[config.mk]
export PLATFORM = ihp-sg13g2
export DESIGN_NAME = mbus_tx_arbiter
export DESIGN_NICKNAME = d
export VERILOG_FILES = /design/src/rtl/mbus_arb_pkg.sv /design/src/rtl/mbus_tx_arbiter_rr_pick.sv /design/src/rtl/mbus_tx_arbiter.sv
export SDC_FILE = /design/constraint.sdc
export NUM_CORES = 1
export LEC_CHECK = 0
export ABC_AREA = 0
export BUFFER_PORTS_ARGS = -buffer_cell sg13g2_buf_4
export CAP_MARGIN = 40
export CORE_ASPECT_RATIO = 1.4
export CORE_MARGIN = 20
export CORE_UTILIZATION = 53
export CTS_CLUSTER_DIAMETER = 100
export DETAILED_ROUTE_END_ITERATION = 8
export GPL_TIMING_DRIVEN = 1
export MAX_ROUTING_LAYER = Metal4
export PLACE_DENSITY = 0.88
export SLEW_MARGIN = 10
export SYNTH_ARGS = -nofsm -noshare
export SYNTH_HDL_FRONTEND = slang
export SYNTH_SLANG_ARGS = --single-unit
[constraint.sdc]
create_clock -name CLK -period 2.4 [get_ports CLK]
set_clock_uncertainty 0.05 [all_clocks]
set_input_delay 0.12 -clock CLK [delete_from_list [all_inputs] [get_ports CLK]]
set_output_delay 0.12 -clock CLK [all_outputs]
set_load 0.02 [all_outputs]
[src/rtl/mbus_arb_pkg.sv]
// Shared types and constants for the MBUS TX-port arbiter.
// Word width, requester limit and the arbiter FSM state encoding.
package mbus_arb_pkg;

  localparam int MBUS_WORD_W = 32;
  localparam int MAX_REQ     = 8;

  typedef enum logic [2:0] {
    ST_IDLE   = 3'd0,
    ST_SEND   = 3'd1,
    ST_DROP   = 3'd2,
    ST_NEXT   = 3'd3,
    ST_RESULT = 3'd4,
    ST_RESP   = 3'd5
  } arb_state_e;

endpackage

[src/rtl/mbus_tx_arbiter_rr_pick.sv]
// Combinational round-robin picker: priority requesters mask out the rest,
// then the first candidate at or after ptr (wrapping modulo N) wins.
module rr_pick
  import mbus_arb_pkg::*;
#(
  parameter  int N    = 2,
  localparam int ID_W = $clog2(N)
) (
  input  logic [N-1:0]    req,
  input  logic [N-1:0]    prio,
  input  logic [ID_W-1:0] ptr,
  output logic            found,
  output logic [ID_W-1:0] winner
);

  localparam logic [ID_W:0] NUM = (ID_W+1)'(N);

  logic            prio_any;
  logic [N-1:0]    cand;
  logic [N-1:0]    rot;
  logic [N-1:0]    first;
  logic [ID_W:0]   pos_raw [N];
  logic [ID_W-1:0] pos     [N];
  logic [ID_W-1:0] enc     [N+1];

  assign prio_any = |(req & prio);

  // rot[gi] is the candidate gi steps after the pointer.
  for (genvar gi = 0; gi < N; gi++) begin : g_rot
    assign cand[gi]    = req[gi] & (prio[gi] | ~prio_any);
    assign pos_raw[gi] = {1'b0, ptr} + (ID_W+1)'(gi);
    assign pos[gi]     = ID_W'((pos_raw[gi] >= NUM) ? pos_raw[gi] - NUM : pos_raw[gi]);
    assign rot[gi]     = cand[pos[gi]];
  end

  assign first  = rot & (~rot + N'(1));
  assign enc[0] = '0;

  for (genvar gi = 0; gi < N; gi++) begin : g_enc
    assign enc[gi+1] = enc[gi] | (first[gi] ? ID_W'(gi) : '0);
  end

  assign found  = |cand;
  assign winner = pos[enc[N]];

endmodule

[src/rtl/mbus_tx_arbiter.sv]
// Shares one mbus_general_layer_wrapper TX port between N requesters, locking
// the grant for a whole message and running the TX word/response handshakes.
module mbus_tx_arbiter
  import mbus_arb_pkg::*;
#(
  parameter  int N    = 2,
  localparam int ID_W = $clog2(N)
) (
  input  logic                     CLK,
  input  logic                     RESETn,
  input  logic [N-1:0]             req_valid,
  input  logic [N-1:0]             req_priority,
  input  logic [N*MBUS_WORD_W-1:0] req_addr,
  input  logic [N*MBUS_WORD_W-1:0] req_data,
  input  logic [N-1:0]             req_pend,
  output logic [N-1:0]             req_ack,
  output logic [N-1:0]             done,
  output logic                     done_fail,
  output logic [ID_W-1:0]          grant_id,
  output logic                     busy,
  output logic [MBUS_WORD_W-1:0]   TX_ADDR,
  output logic [MBUS_WORD_W-1:0]   TX_DATA,
  output logic                     TX_PEND,
  output logic                     TX_REQ,
  output logic                     TX_PRIORITY,
  output logic                     TX_RESP_ACK,
  input  logic                     TX_ACK,
  input  logic                     TX_SUCC,
  input  logic                     TX_FAIL
);

  localparam logic [ID_W:0] NUM = (ID_W+1)'(N);

  if (N < 2 || N > MAX_REQ) begin : g_bad_n
    $error("mbus_tx_arbiter: N must be in 2..MAX_REQ");
  end

  arb_state_e state_q, state_d;

  logic [ID_W-1:0]        grant_q, grant_d;
  logic [ID_W-1:0]        ptr_q, ptr_d;
  logic [MBUS_WORD_W-1:0] tx_addr_q, tx_addr_d;
  logic [MBUS_WORD_W-1:0] tx_data_q, tx_data_d;
  logic                   tx_pend_q, tx_pend_d;
  logic                   tx_req_q, tx_req_d;
  logic                   tx_prio_q, tx_prio_d;
  logic                   tx_resp_ack_q, tx_resp_ack_d;
  logic                   done_fail_q, done_fail_d;
  logic                   busy_q, busy_d;
  logic [N-1:0]           req_ack_q, req_ack_d;
  logic [N-1:0]           done_q, done_d;

  logic                   pick_found;
  logic [ID_W-1:0]        pick_id;
  logic                   resp_seen;
  logic [ID_W:0]          ptr_inc;
  logic [ID_W-1:0]        ptr_wrap;

  logic [MBUS_WORD_W-1:0] addr_arr [N];
  logic [MBUS_WORD_W-1:0] data_arr [N];

  for (genvar gi = 0; gi < N; gi++) begin : g_unpack
    assign addr_arr[gi] = req_addr[gi*MBUS_WORD_W +: MBUS_WORD_W];
    assign data_arr[gi] = req_data[gi*MBUS_WORD_W +: MBUS_WORD_W];
  end

  rr_pick #(.N(N)) u_pick (
    .req    (req_valid),
    .prio   (req_priority),
    .ptr    (ptr_q),
    .found  (pick_found),
    .winner (pick_id)
  );

  assign resp_seen = TX_SUCC | TX_FAIL;
  assign ptr_inc   = {1'b0, grant_q} + (ID_W+1)'(1);
  assign ptr_wrap  = (ptr_inc >= NUM) ? '0 : ptr_inc[ID_W-1:0];

  always_ff @(posedge CLK or negedge RESETn) begin
    if (!RESETn) begin
      state_q <= ST_IDLE;
    end else begin
      state_q <= state_d;
    end
  end

  // Any wrapper response before RESULT is an early completion (abort).
  always_comb begin
    state_d = state_q;
    case (state_q)
      ST_IDLE:   if (pick_found) state_d = ST_SEND;
      ST_SEND: begin
        if (resp_seen)   state_d = ST_RESP;
        else if (TX_ACK) state_d = tx_pend_q ? ST_DROP : ST_RESULT;
      end
      ST_DROP: begin
        if (resp_seen)    state_d = ST_RESP;
        else if (!TX_ACK) state_d = ST_NEXT;
      end
      ST_NEXT: begin
        if (resp_seen)               state_d = ST_RESP;
        else if (req_valid[grant_q]) state_d = ST_SEND;
      end
      ST_RESULT: if (resp_seen)  state_d = ST_RESP;
      ST_RESP:   if (!resp_seen) state_d = ST_IDLE;
      default:   state_d = ST_IDLE;
    endcase
  end

  always_comb begin
    grant_d       = grant_q;
    ptr_d         = ptr_q;
    tx_addr_d     = tx_addr_q;
    tx_data_d     = tx_data_q;
    tx_pend_d     = tx_pend_q;
    tx_req_d      = tx_req_q;
    tx_prio_d     = tx_prio_q;
    tx_resp_ack_d = tx_resp_ack_q;
    done_fail_d   = done_fail_q;
    req_ack_d     = '0;
    done_d        = '0;
    case (state_q)
      ST_IDLE: begin
        if (pick_found) begin
          grant_d   = pick_id;
          tx_addr_d = addr_arr[pick_id];
          tx_data_d = data_arr[pick_id];
          tx_pend_d = req_pend[pick_id];
          tx_prio_d = req_priority[pick_id];
          tx_req_d  = 1'b1;
        end
      end
      ST_SEND, ST_DROP, ST_NEXT: begin
        if (resp_seen) begin
          tx_req_d      = 1'b0;
          done_fail_d   = TX_FAIL;
          tx_resp_ack_d = 1'b1;
        end else if (state_q == ST_SEND && TX_ACK) begin
          tx_req_d           = 1'b0;
          req_ack_d[grant_q] = 1'b1;
        end else if (state_q == ST_NEXT && req_valid[grant_q]) begin
          tx_data_d = data_arr[grant_q];
          tx_pend_d = req_pend[grant_q];
          tx_req_d  = 1'b1;
        end
      end
      ST_RESULT: begin
        if (resp_seen) begin
          done_fail_d   = TX_FAIL;
          tx_resp_ack_d = 1'b1;
        end
      end
      ST_RESP: begin
        if (!resp_seen) begin
          tx_resp_ack_d   = 1'b0;
          done_d[grant_q] = 1'b1;
          ptr_d           = ptr_wrap;
        end
      end
      default: ;
    endcase
    // busy covers the done cycle even though the FSM is already idle.
    busy_d = (state_d != ST_IDLE) | (|done_d);
  end

  always_ff @(posedge CLK or negedge RESETn) begin
    if (!RESETn) begin
      grant_q       <= '0;
      ptr_q         <= '0;
      tx_addr_q     <= '0;
      tx_data_q     <= '0;
      tx_pend_q     <= 1'b0;
      tx_req_q      <= 1'b0;
      tx_prio_q     <= 1'b0;
      tx_resp_ack_q <= 1'b0;
      done_fail_q   <= 1'b0;
      busy_q        <= 1'b0;
      req_ack_q     <= '0;
      done_q        <= '0;
    end else begin
      grant_q       <= grant_d;
      ptr_q         <= ptr_d;
      tx_addr_q     <= tx_addr_d;
      tx_data_q     <= tx_data_d;
      tx_pend_q     <= tx_pend_d;
      tx_req_q      <= tx_req_d;
      tx_prio_q     <= tx_prio_d;
      tx_resp_ack_q <= tx_resp_ack_d;
      done_fail_q   <= done_fail_d;
      busy_q        <= busy_d;
      req_ack_q     <= req_ack_d;
      done_q        <= done_d;
    end
  end

  assign req_ack     = req_ack_q;
  assign done        = done_q;
  assign done_fail   = done_fail_q;
  assign grant_id    = grant_q;
  assign busy        = busy_q;
  assign TX_ADDR     = tx_addr_q;
  assign TX_DATA     = tx_data_q;
  assign TX_PEND     = tx_pend_q;
  assign TX_REQ      = tx_req_q;
  assign TX_PRIORITY = tx_prio_q;
  assign TX_RESP_ACK = tx_resp_ack_q;

endmodule

==> metrics.txt, run 1 <==
DP Cell Count 644; clk root buf buf_8; Seq/Total Area, Yosys 49.68%; Final Cycle Share 70.46%; first-pass GRT wire length 33,780 um; post-DR vias/cell 6.014; status complete, but fails checks; Yosys top cell by area dfrbpq_1; pwr dens 537.6 nW/um^2; clock tree buffer depth 2; Seq cells post-synth 79; dpl hpwl 17,290 um; number of setup violations in the final report 0; crit path DAT 1.80 ns; largest net degree at the start of global routing 17; DR iter-0 viols 351; Ys Warns 1; share of layout cells above drive strength 1 35.67%; worst hold path class in2reg; critical path capture point type register; Max Fclk 591.4 MHz; Avg Inst Size Synth 18.82 um^2; die area 26,140 um^2; cell count after synthesis 414; total number of vias 4,198; Worst-Margin Slew 0.2585 ns; library cells used by synthesis 30; Required @ worst endpoint 2.51 ns; CTS tree done; DIE HEIGHT 183.5 um; Routed WL 22,850 um; drt drc 0; setup bufs post-CTS 0; leak pwr 0.2895 uW; top cell type's share of synthesized area 49.68%; Clock Latency Late Sink 0.29 ns; setup slack at placement 0.7883 ns; worst vdd ir 6.875 mV; Site Rows 37; post_cts resized 0; Final Hold Fails 0; initial antenna violation count 0; Setup Crit Path Kind reg2reg; Total Power 6471 uW; post-route setup slack 0.7091 ns; Reg clk slew, reported paths 0.03 ns; RSZ-0062 raised after global routing no; placed cell area 10,690 um^2; antenna-violating nets left 0; Maximum Capacitance Violations 0; failing checks max-fanout violations; Tapcells 0; WL/cell 32.74 um; Core Region 14,300 um^2; number of CTS-inserted buffers 17; Die Wd 142.5 um; I/O pin cnt 214; Final #Nets 838; pins over their fanout limit 1; CTS sink count 79; Area Overhead vs Synth 54.47%; setup TNS 0 ns; final non-filler cell total 698; Final GP Congestion 0.7611; synth top area cells dfrbpq_1 (50%), mux2_1 (15%), a22oi_1 (5.3%), o21ai_1 (4.8%), nor2b_1 (3.8%); ant diodes 0; Critical Path Fanout Max 8; fin crit period 1.691 ns; vias in the first global route 4,365; Max Slew Vio Count 0; port buffer count 213; final global-route overflow total 0; 1st-pass router iterations 4; Worst Setup Start Kind register; initial core utilization 54.49%; relative slew slack 89.69%; post-layout instance area 12,030 um^2; Post-Syn Area 7791 um^2; Post-Syn Nets 553; CTS H-tree lvls 4; GRT Util Overall 16.54%
==> cells in the final DEF (no fill, tap or decap) <==
| cell type | Yosys | final |
|---|---|---|
| mux2_2 | 1 | 1 |
| mux2_1 | 66 | 66 |
| nand3b_1 | 3 | 3 |
| and2_1 | 1 | 1 |
| nor2b_1 | 33 | 33 |
| or2_1 | 2 | 2 |
| dfrbpq_1 | 79 | 79 |
| buf_8 | 8 | 1 |
| buf_2 | 7 | 1 |
| nand4_1 | 3 | 3 |
| nor2_2 | 2 | 2 |
| nor2_1 | 8 | 8 |
| a21oi_1 | 27 | 27 |
| xnor2_1 | 1 | 1 |
| a21o_1 | 1 | 1 |
| buf_1 | 9 | 51 |
| inv_1 | 43 | 44 |
| a21o_2 | 1 | 1 |
| and3_1 | 3 | 3 |
| dlygate4sd3_1 | 0 | 36 |
| o21ai_1 | 41 | 41 |
| nand2_1 | 5 | 5 |
| a221oi_1 | 1 | 1 |
| nand2b_1 | 5 | 5 |
| a21oi_2 | 11 | 11 |
| buf_16 | 3 | 16 |
| a22oi_1 | 38 | 38 |
| nand2b_2 | 1 | 1 |
| buf_4 | 8 | 213 |
| nor3_2 | 2 | 2 |
| nand3_1 | 1 | 1 |
==> cell usage after synthesis, drive strengths merged <==
cell,number
or2,2
and3,3
nor3,2
o21ai,41
nor2,10
nand2b,6
inv,43
dfrbpq,79
nand4,3
a21oi,38
a21o,2
nor2b,33
nand2,5
a22oi,38
buf,35
nand3,1
mux2,67
a221oi,1
and2,1
nand3b,3
xnor2,1
==> path summary, 6_finish.rpt <==
check	start	to	slack [ns]	depth (start not counted)
worst max-delay path	state_q[1]	TX_DATA[14]	0.71	8
worst min-delay path	req_data[56]	TX_DATA[24]	0.06	4
worst max register to register	state_q[1]	TX_DATA[14]	0.71	8
worst min register to register	TX_DATA[30]	TX_DATA[30]	0.25	2
max in group asynchronous	RESETn	TX_ADDR[28]	1.16	5
min in group asynchronous	RESETn	TX_DATA[16]	0.35	2
==> metrics by stage <==
step | util [%] | hold WS, ns
2_1_floorplan | - | 0.1670
3_3_place_gp | 74.77 | 0.2382
3_5_place_dp | 74.77 | 0.2414
4_1_cts | 84.05 | 0.003800
5_1_grt | 84.16 | 0.04512
6_report | 84.16 | 0.05775
==> flip-flops by register name (all words and copies together) (netlist names), 2 cells and up <==
name	cells
req_ack	2
state_q	3
TX_DATA	32
TX_ADDR	32
done	2
==> final cells by class <==
| cell class | count | area [um^2] |
|---|---|---|
| clock buffers | 17 | 749.3 |
| clock inverters | 1 | 5.443 |
| fillers | 437 | 2264 |
| inverters | 43 | 234.1 |
| multi-input cells | 257 | 3117 |
| flip-flops and latches | 79 | 3870 |
| repair buffers | 301 | 4059 |
==> cells by family after synthesis <==
logic type	synth area share (%)
AOI/OAI and AO/OA	15.80
DFF	49.68
buffers and inverters	10.32
and+or+nand+nor	8.385
muxes	15.63
xor gates and xnor gates	0.1863
==> critical path, stage by stage (launching register included) <==
cell,delay [ns]
dfrbpq_1,0.22
buf_1,0.19
inv_1,0.12
a221oi_1,0.24
a21o_2,0.17
buf_1,0.18
buf_1,0.21
a21oi_1,0.08
a22oi_1,0.09
==> per-layer routing <==
metal | wire (um) | GRT usage [%]
Metal2 | 12170 | 31.99
Metal3 | 9670 | 16.98
Metal5 | 0 | -
Metal4 | 1008 | 0.5288
==> repair_timing <==
| item | in CTS | in global routing |
|---|---|---|
| endpoints found under the hold margin | 37 | 1 |
| hold buffers | 35 | 1 |
| endpoints found under the setup margin | 0 | 0 |
==> power by group <==
| part | total, uW | internal (uW) | switching [uW] |
|---|---|---|---|
| clock network | 1430 | 997 | 430 |
| logic | 2210 | 1140 | 1070 |
| registers | 2830 | 2580 | 257 |
Power figures use the tool's default switching activity.
==> run 2, diff against run 1 <==
--- a/config.mk
+++ b/config.mk
@@ -10,12 +10,12 @@
 export CAP_MARGIN = 40
 export CORE_ASPECT_RATIO = 1.4
 export CORE_MARGIN = 20
-export CORE_UTILIZATION = 53
+export CORE_UTILIZATION = 49
 export CTS_CLUSTER_DIAMETER = 100
 export DETAILED_ROUTE_END_ITERATION = 8
 export GPL_TIMING_DRIVEN = 1
 export MAX_ROUTING_LAYER = Metal4
-export PLACE_DENSITY = 0.88
+export PLACE_DENSITY = 0.82
 export SLEW_MARGIN = 10
 export SYNTH_ARGS = -nofsm -noshare
 export SYNTH_HDL_FRONTEND = slang
==> constraint.sdc (replaced) <==
create_clock -name CLK -period 1.7 [get_ports CLK]
set_clock_uncertainty 0.05 [all_clocks]
set_input_delay 0.085 -clock CLK [delete_from_list [all_inputs] [get_ports CLK]]
set_output_delay 0.085 -clock CLK [all_outputs]
set_load 0.02 [all_outputs]
==> run 2 against run 1 <==
  * The run still ends with max-fanout violations unresolved
  * Global-route usage fell by 1.8 points
  * Non-clock buffer count increased by 11
  * Fmax up 9.5%
  * Clock power increased by 38%
  * Via count is 2.0% lower
  * Flip-flop and latch count unchanged
  * Wire length is 3.1% lower
  * Final area is 1.5% higher
  * Worst hold slack worse by 0.037 ns
  * Sequential share of layout area shrank 0.46 points
==> metrics.txt, run 2 (synthesis results as in run 1) <==
Final #Nets 849 (+1.3%); relative slew slack 87.57% (-2.1 points); Crit path top cell by count buf_1; WL Metal3 10,030 um (+3.8%); status complete, but fails checks; crit path cell chain buf_1 > inv_1 > a221oi_1 > a21o_2 > buf_2 > buf_1 > a21oi_1 > a22oi_1; RR Endpoint TX_DATA[9]; Reg clk slew, reported paths 0.03 ns (about the same); grt Metal4 use 0.03298% (-0.50 points); number of CTS-inserted buffers 17 (unchanged); I/O pin cnt 214 (unchanged); GR peak layer Metal2; vias in the first global route 4,253 (-2.6%); initial core utilization 51.13% (-3.4 points); Max Fclk 647.3 MHz (+9.5%); drt drc 0 (unchanged); Clock Latency Late Sink 0.29 ns (about the same); Total Power 9209 uW (+42%); 1st-pass router iterations 4 (unchanged); Hold Path Sink TX_DATA[16]; R2R setup slack 0.16 ns (-0.55 ns); Tapcells 0 (unchanged); die area 27,730 um^2 (+6.1%); final non-filler cell total 709 (+1.6%); antenna-violating nets left 0 (unchanged); hold depth 4 (unchanged); Worst Setup Start Kind register; clk root buf buf_8; Routed WL 22,150 um (-3.1%); CTS sink count 79 (unchanged); pins over their fanout limit 1 (unchanged); leak pwr 0.3334 uW (+15%); FF-to-FF Start state_q[1]; fin crit period 1.545 ns (-0.1461 ns); share of layout cells above drive strength 1 36.81% (+1.1 points); hold path start req_data[48]; Maximum Capacitance Violations 0 (unchanged); Critical Path Fanout Max 8 (unchanged); WL/cell 31.24 um (-4.6%); failing checks max-fanout violations; Max Slew Vio Count 0 (unchanged); first-pass GRT wire length 32,330 um (-4.3%); RSZ-0062 raised after global routing no; Area Overhead vs Synth 56.73%; total number of vias 4,115 (-2.0%); Setup Crit Path Kind reg2reg; Final GP Congestion 0.7734 (+1.6%); most frequent cells in the layout buf_4 (216), dfrbpq_1 (79), mux2_1 (66), buf_1 (50), inv_1 (44); Metal2 WL 11,490 um (-5.6%); slowest cell on the critical path dfrbpq_1; delay of the slowest critical-path stage 0.26 ns (+0.02 ns); Final Hold Fails 0 (unchanged); DP Cell Count 655 (+1.7%); DIE HEIGHT 189.2 um (+3.1%); global-route Metal3 utilization 16.85% (-0.12 points); delay-heaviest family, CP compound AO/OA/AOI/OAI gates; Required @ worst endpoint 1.81 ns (-0.70 ns); CTS H-tree lvls 4 (unchanged); Critical path buffers and inverters 4 (unchanged); CTS tree done; Metal4 WL 629 um (-38%); most common cell after layout, fill and taps aside buf_4; clock tree buffer depth 2 (unchanged); Final Cycle Share 90.87% (+20 points); largest net degree at the start of global routing 17 (unchanged); post_cts resized 0 (unchanged); Worst-Margin Slew 0.3116 ns (+0.05304 ns); GRT Util Overall 14.79% (-1.8 points); DR iter-0 viols 298 (-15%); pwr dens 754.2 nW/um^2 (+40%); Core Region 15,240 um^2 (+6.6%); critical path capture point type register; number of setup violations in the final report 0 (unchanged); worst hold path class in2reg; initial antenna violation count 0 (unchanged); setup TNS 0 ns (unchanged); post-DR vias/cell 5.804 (-3.5%); Die Wd 146.6 um (+2.9%); Site Rows 38 (+2.7%); port buffer count 213 (unchanged); worst vdd ir 7.657 mV (+11%); R2R depth 8 (unchanged); crit path DAT 1.65 ns (-0.15 ns); final global-route overflow total 0 (unchanged); dpl hpwl 17,640 um (+2.0%); GRT Metal2 Usage 26.85% (-5.1 points); ant diodes 0 (unchanged)
run 2: changes by cell type in the layout (fill, tap and decap cells not counted):
cell,delta
buf_4,+3
buf_8,+4
buf_2,+5
buf_1,-1
run 2: layout make-up:
type	instances	area, um^2
fill	544	3026
inverter	43	234.1
sequential	79	3870
timing repair buffer	312	4235
clock buffer	17	749.3
clock inverter	1	5.443
multi-input combinational	257	3117
run 2: worst register-to-register path, stage by stage, from the launching register on:
cell and delay (ns):
dfrbpq_1 0.26, buf_1 0.16, inv_1 0.10, a221oi_1 0.24, a21o_2 0.16, buf_2 0.11
buf_1 0.17, a21oi_1 0.07, a22oi_1 0.09
run 2: how the worst max path moves through the flow:
stage / from / cells past startpoint / slack (ns) / end
2_1_floorplan: grant_id / 8 / 0.48 / TX_DATA[16]
3_3_place_gp: ptr_q / 6 / 0.31 / TX_ADDR[9]
3_5_place_dp: state_q[1] / 8 / 0.19 / TX_DATA[17]
4_1_cts: state_q[1] / 8 / 0.18 / TX_DATA[0]
5_1_grt: state_q[1] / 8 / 0.05 / TX_DATA[27]
6_report: state_q[1] / 8 / 0.16 / TX_DATA[9]
run 2: per-stage QoR:
step | hold slack [ns] | instance area (um^2) | worst slack [ns] | utilization [%]
detailed placement | 0.2148 | 10870 | 0.1921 | 71.33
global route | 0.005989 | 12210 | 0.05167 | 80.14
CTS | 0.01345 | 12210 | 0.1781 | 80.14
finish | 0.02107 | 12210 | 0.1552 | 80.14
global placement | 0.2116 | 10870 | 0.3122 | 71.33
floorplan | 0.1320 | 7791 | 0.4822 | -
run 2: where the power goes:
part           switching, uW  internal (uW)
Sequential               357           3640
Clock                    575           1410
Combinational           1540           1690
run 2: repair_timing:
item                                    CTS  global route
hold endpoints to repair                 38             0
endpoints found under the setup margin    0             0
setup buffers                             0             0
hold buffers                             36             0
run 2: routing by layer:
metal,up-vias,share of wire [%]
Metal2,1896,52
Metal3,121,45
Metal1,2098,-
Metal5,-,0
Metal4,0,2.8
==> run 3, diff against run 2 <==
--- a/config.mk
+++ b/config.mk
@@ -10,13 +10,14 @@
 export CAP_MARGIN = 40
 export CORE_ASPECT_RATIO = 1.4
 export CORE_MARGIN = 20
-export CORE_UTILIZATION = 49
+export CORE_UTILIZATION = 55
 export CTS_CLUSTER_DIAMETER = 100
 export DETAILED_ROUTE_END_ITERATION = 8
 export GPL_TIMING_DRIVEN = 1
 export MAX_ROUTING_LAYER = Metal4
-export PLACE_DENSITY = 0.82
+export PLACE_DENSITY = 0.88
 export SLEW_MARGIN = 10
 export SYNTH_ARGS = -nofsm -noshare
 export SYNTH_HDL_FRONTEND = slang
+export SYNTH_HIERARCHICAL = 1
 export SYNTH_SLANG_ARGS = --single-unit
==> constraint.sdc (replaced) <==
create_clock -name CLK -period 2 [get_ports CLK]
set_clock_uncertainty 0.05 [all_clocks]
set_input_delay 0.1 -clock CLK [delete_from_list [all_inputs] [get_ports CLK]]
set_output_delay 0.1 -clock CLK [all_outputs]
set_load 0.02 [all_outputs]
==> run 3 against run 2 <==
  * The flow finishes with violations (negative hold slack, max-fanout violations)
  * Combinational power grew 6%
  * Critical path depth grew 1
  * Setup slack worse by 0.054 ns
  * Cell count rose by 27%
  * Power decreased by 7.2%
  * Worst hold slack got worse by 0.027 ns
  * Sequential share of layout area is 3.5 points lower
  * Flip-flop and latch count unchanged
  * Fmax shrank 19%
  * Critical path type unchanged
==> metrics.txt, run 3 <==
DR iter-0 viols 599 (+100%); Synth top cells by count nand2_1 (102), dfrbpq_1 (79), nand2b_1 (70), a21oi_1 (41), or2_1 (37); delay of the slowest critical-path stage 0.40 ns (+0.14 ns); WL/cell 33.43 um (+7.0%); GRT Util Overall 19.55% (+4.8 points); R2R setup slack 0.10 ns (-0.05 ns); Setup Crit Path Kind reg2reg; most common cell after layout, fill and taps aside buf_4; worst hold path class in2reg; initial core utilization 57.25% (+6.1 points); global-route Metal3 utilization 20.46% (+3.6 points); number of CTS-inserted buffers 17 (unchanged); clk root buf buf_8; Reg clk slew, reported paths 0.03 ns (about the same); Ys Warns 4 (+3); fin crit period 1.899 ns (+0.3542 ns); final global-route overflow total 0 (unchanged); RSZ-0062 raised after global routing no; 1st-pass router iterations 5 (+1); failing checks negative hold slack, max-fanout violations; pins over their fanout limit 1 (unchanged); FF-to-FF Start ptr_q; dpl hpwl 20,500 um (+16%); Final Cycle Share 94.95% (+4.1 points); ant diodes 0 (unchanged); leak pwr 0.3117 uW (-6.5%); R2R depth 9 (+1); library cells used by synthesis 34 (+13%); CTS sink count 79 (unchanged); hold depth 3 (-1); Critical Path Fanout Max 7 (-1); DIE HEIGHT 193.0 um (+2.0%); post-DR vias/cell 6.676 (+15%); top cell type's share of synthesized area 42.09% (-7.6 points); Worst-Margin Slew 0.4161 ns (+0.1045 ns); grt Metal4 use 1.547% (+1.5 points); Yosys top cell by area dfrbpq_1; Worst Setup Start Kind register; status complete, but fails checks; cell count after synthesis 593 (+43%); GRT Metal2 Usage 36.37% (+9.5 points); Area Overhead vs Synth 49.23%; first-pass GRT wire length 44,590 um (+38%); critical path capture point type register; Hold Path Sink TX_ADDR[11]; hold path start req_addr[43]; Core Region 16,060 um^2 (+5.4%); vias in the first global route 6,043 (+42%); CP startpoint ptr_q; setup TNS 0 ns (unchanged); pwr dens 622.9 nW/um^2 (-17%); Post-Syn Area 9195 um^2 (+18%); Seq/Total Area, Yosys 42.09% (-7.6 points); die area 28,810 um^2 (+3.9%); area of the multi-input gates 4512 um^2 (+45%); port buffer count 213 (unchanged); antenna-violating nets left 0 (unchanged); largest net degree at the start of global routing 17 (unchanged); Final GP Congestion 0.8159 (+5.5%); share of layout cells above drive strength 1 27.91% (-8.9 points); Final #Nets 1,043 (+23%); number of setup violations in the final report 0 (unchanged); Clock Latency Late Sink 0.30 ns (about the same); CTS H-tree lvls 4 (unchanged); CTS tree done; Required @ worst endpoint 2.06 ns (+0.25 ns); Site Rows 39 (+2.6%); Routed WL 30,190 um (+36%); initial antenna violation count 0 (unchanged); Maximum Capacitance Violations 0 (unchanged); slowest cell on the critical path dlygate4sd3_1; most frequent cells in the layout buf_4 (213), nand2_1 (102), buf_1 (80), dfrbpq_1 (79), nand2b_1 (70); I/O pin cnt 214 (unchanged); worst vdd ir 17.16 mV (+120%); GR peak layer Metal2; Crit path top cell by count buf_2; FILL cells 484 (-11%); Avg Inst Size Synth 15.51 um^2 (-18%); Synth Flop Type dfrbpq_1; relative slew slack 83.41% (-4.2 points); crit path DAT 1.96 ns (+0.31 ns); drt drc 0 (unchanged); Max Slew Vio Count 0 (unchanged); Sequential Area 3870 um^2 (unchanged); Tapcells 0 (unchanged); Max Fclk 526.6 MHz (-19%); Seq cells post-synth 79 (unchanged); Min Hold Slack -0.006087 ns (-0.02716 ns); crit path cell chain o21ai_1 > a21oi_2 > buf_2 > buf_2 > buf_2 > nor2b_1 > a21oi_1 > dlygate4sd3_1 > o21ai_1; most frequent cell after synthesis nand2_1; Die Wd 149.3 um (+1.8%); total number of vias 6,028 (+46%); final core area utilization 85.43% (+5.3 points); Final Hold Fails 1 (+1); Post-Syn Nets 732 (+32%); RR Endpoint TX_ADDR[27]; synth top area cells dfrbpq_1 (42%), nand2_1 (8.1%), nand2b_1 (6.9%), mux2_1 (6.7%), a221oi_1 (5.4%); clock tree buffer depth 2 (unchanged)
## run 3: cell types whose count changed after synthesis, moves of 5 or more
cell	delta
o21ai_1	-5
a21oi_1	+14
nand2b_1	+65
a21oi_2	-10
buf_2	+7
inv_1	-40
nand2_1	+97
mux2_1	-32
a221oi_1	+33
buf_1	+14
or2_1	+35
## run 3: area by class of cell
cell class	count	share of cell area, %
Inverter	7	0.4099
Clock buffer	17	5.461
Multi-Input combinational cell	450	32.88
Clock inverter	1	0.03967
Sequential cell	79	28.20
Timing Repair Buffer	349	33.00
## run 3: worst max-delay path, delay by kind of cell, from the launching register on
kind | cells | cell delay, ns
AO/OA/AOI/OAI | 4 | 0.56
buffers and inverters | 4 | 0.81
flip-flops | 1 | 0.20
AND/OR/NAND/NOR | 1 | 0.09
## run 3: through the flow
step                      cell area [um^2]  power, uW  cells  worst slack, ns
final                                13720       8548    903           0.1009
after global routing                 13720       8897    903          0.03361
after CTS                            13700       8338    902           0.1688
after detailed placement             12230       6518    840           0.5152
after global placement               12230       6405    840           0.5836
after floorplan                       9195       5165    593           0.8636
## run 3: worst max path at each step
| stage | slack, ns | to |
|---|---|---|
| 5_1_grt | 0.03 | TX_ADDR[27] |
| 3_3_place_gp | 0.58 | TX_DATA[15] |
| 4_1_cts | 0.17 | TX_ADDR[31] |
| 3_5_place_dp | 0.52 | TX_DATA[8] |
| 6_report | 0.10 | TX_ADDR[27] |
| 2_1_floorplan | 0.86 | TX_PEND |
## run 3: cell families (layout without fill, tap and decap cells)
group	after synthesis	after routing	share of synthesized area (%)
buffers and inverters	64	374	8.900
flip-flops	79	79	42.09
AO/OA/AOI/OAI	148	148	17.41
AND/OR/NAND/NOR	266	266	24.51
multiplexers	35	35	6.927
XOR/XNOR	1	1	0.1579
## run 3: where the power goes
group / switching (uW) / internal, uW
registers: 341 / 3060
logic: 1740 / 1660
clock network: 537 / 1200
## run 3: timing repair
item / 4_1_cts / 5_1_grt
hold buffers: 44 / 0
setup buffers: 0 / 1
resized for setup: 0 / 4
hold endpoints to repair: 35 / 0
endpoints found under the setup margin: 0 / 7
## run 3: layer usage
metal | up-vias | wire length [um]
Metal3 | 468 | 12730
Metal4 | 0 | 2779
Metal5 | - | 0
Metal2 | 2813 | 14680
Metal1 | 2747 | -
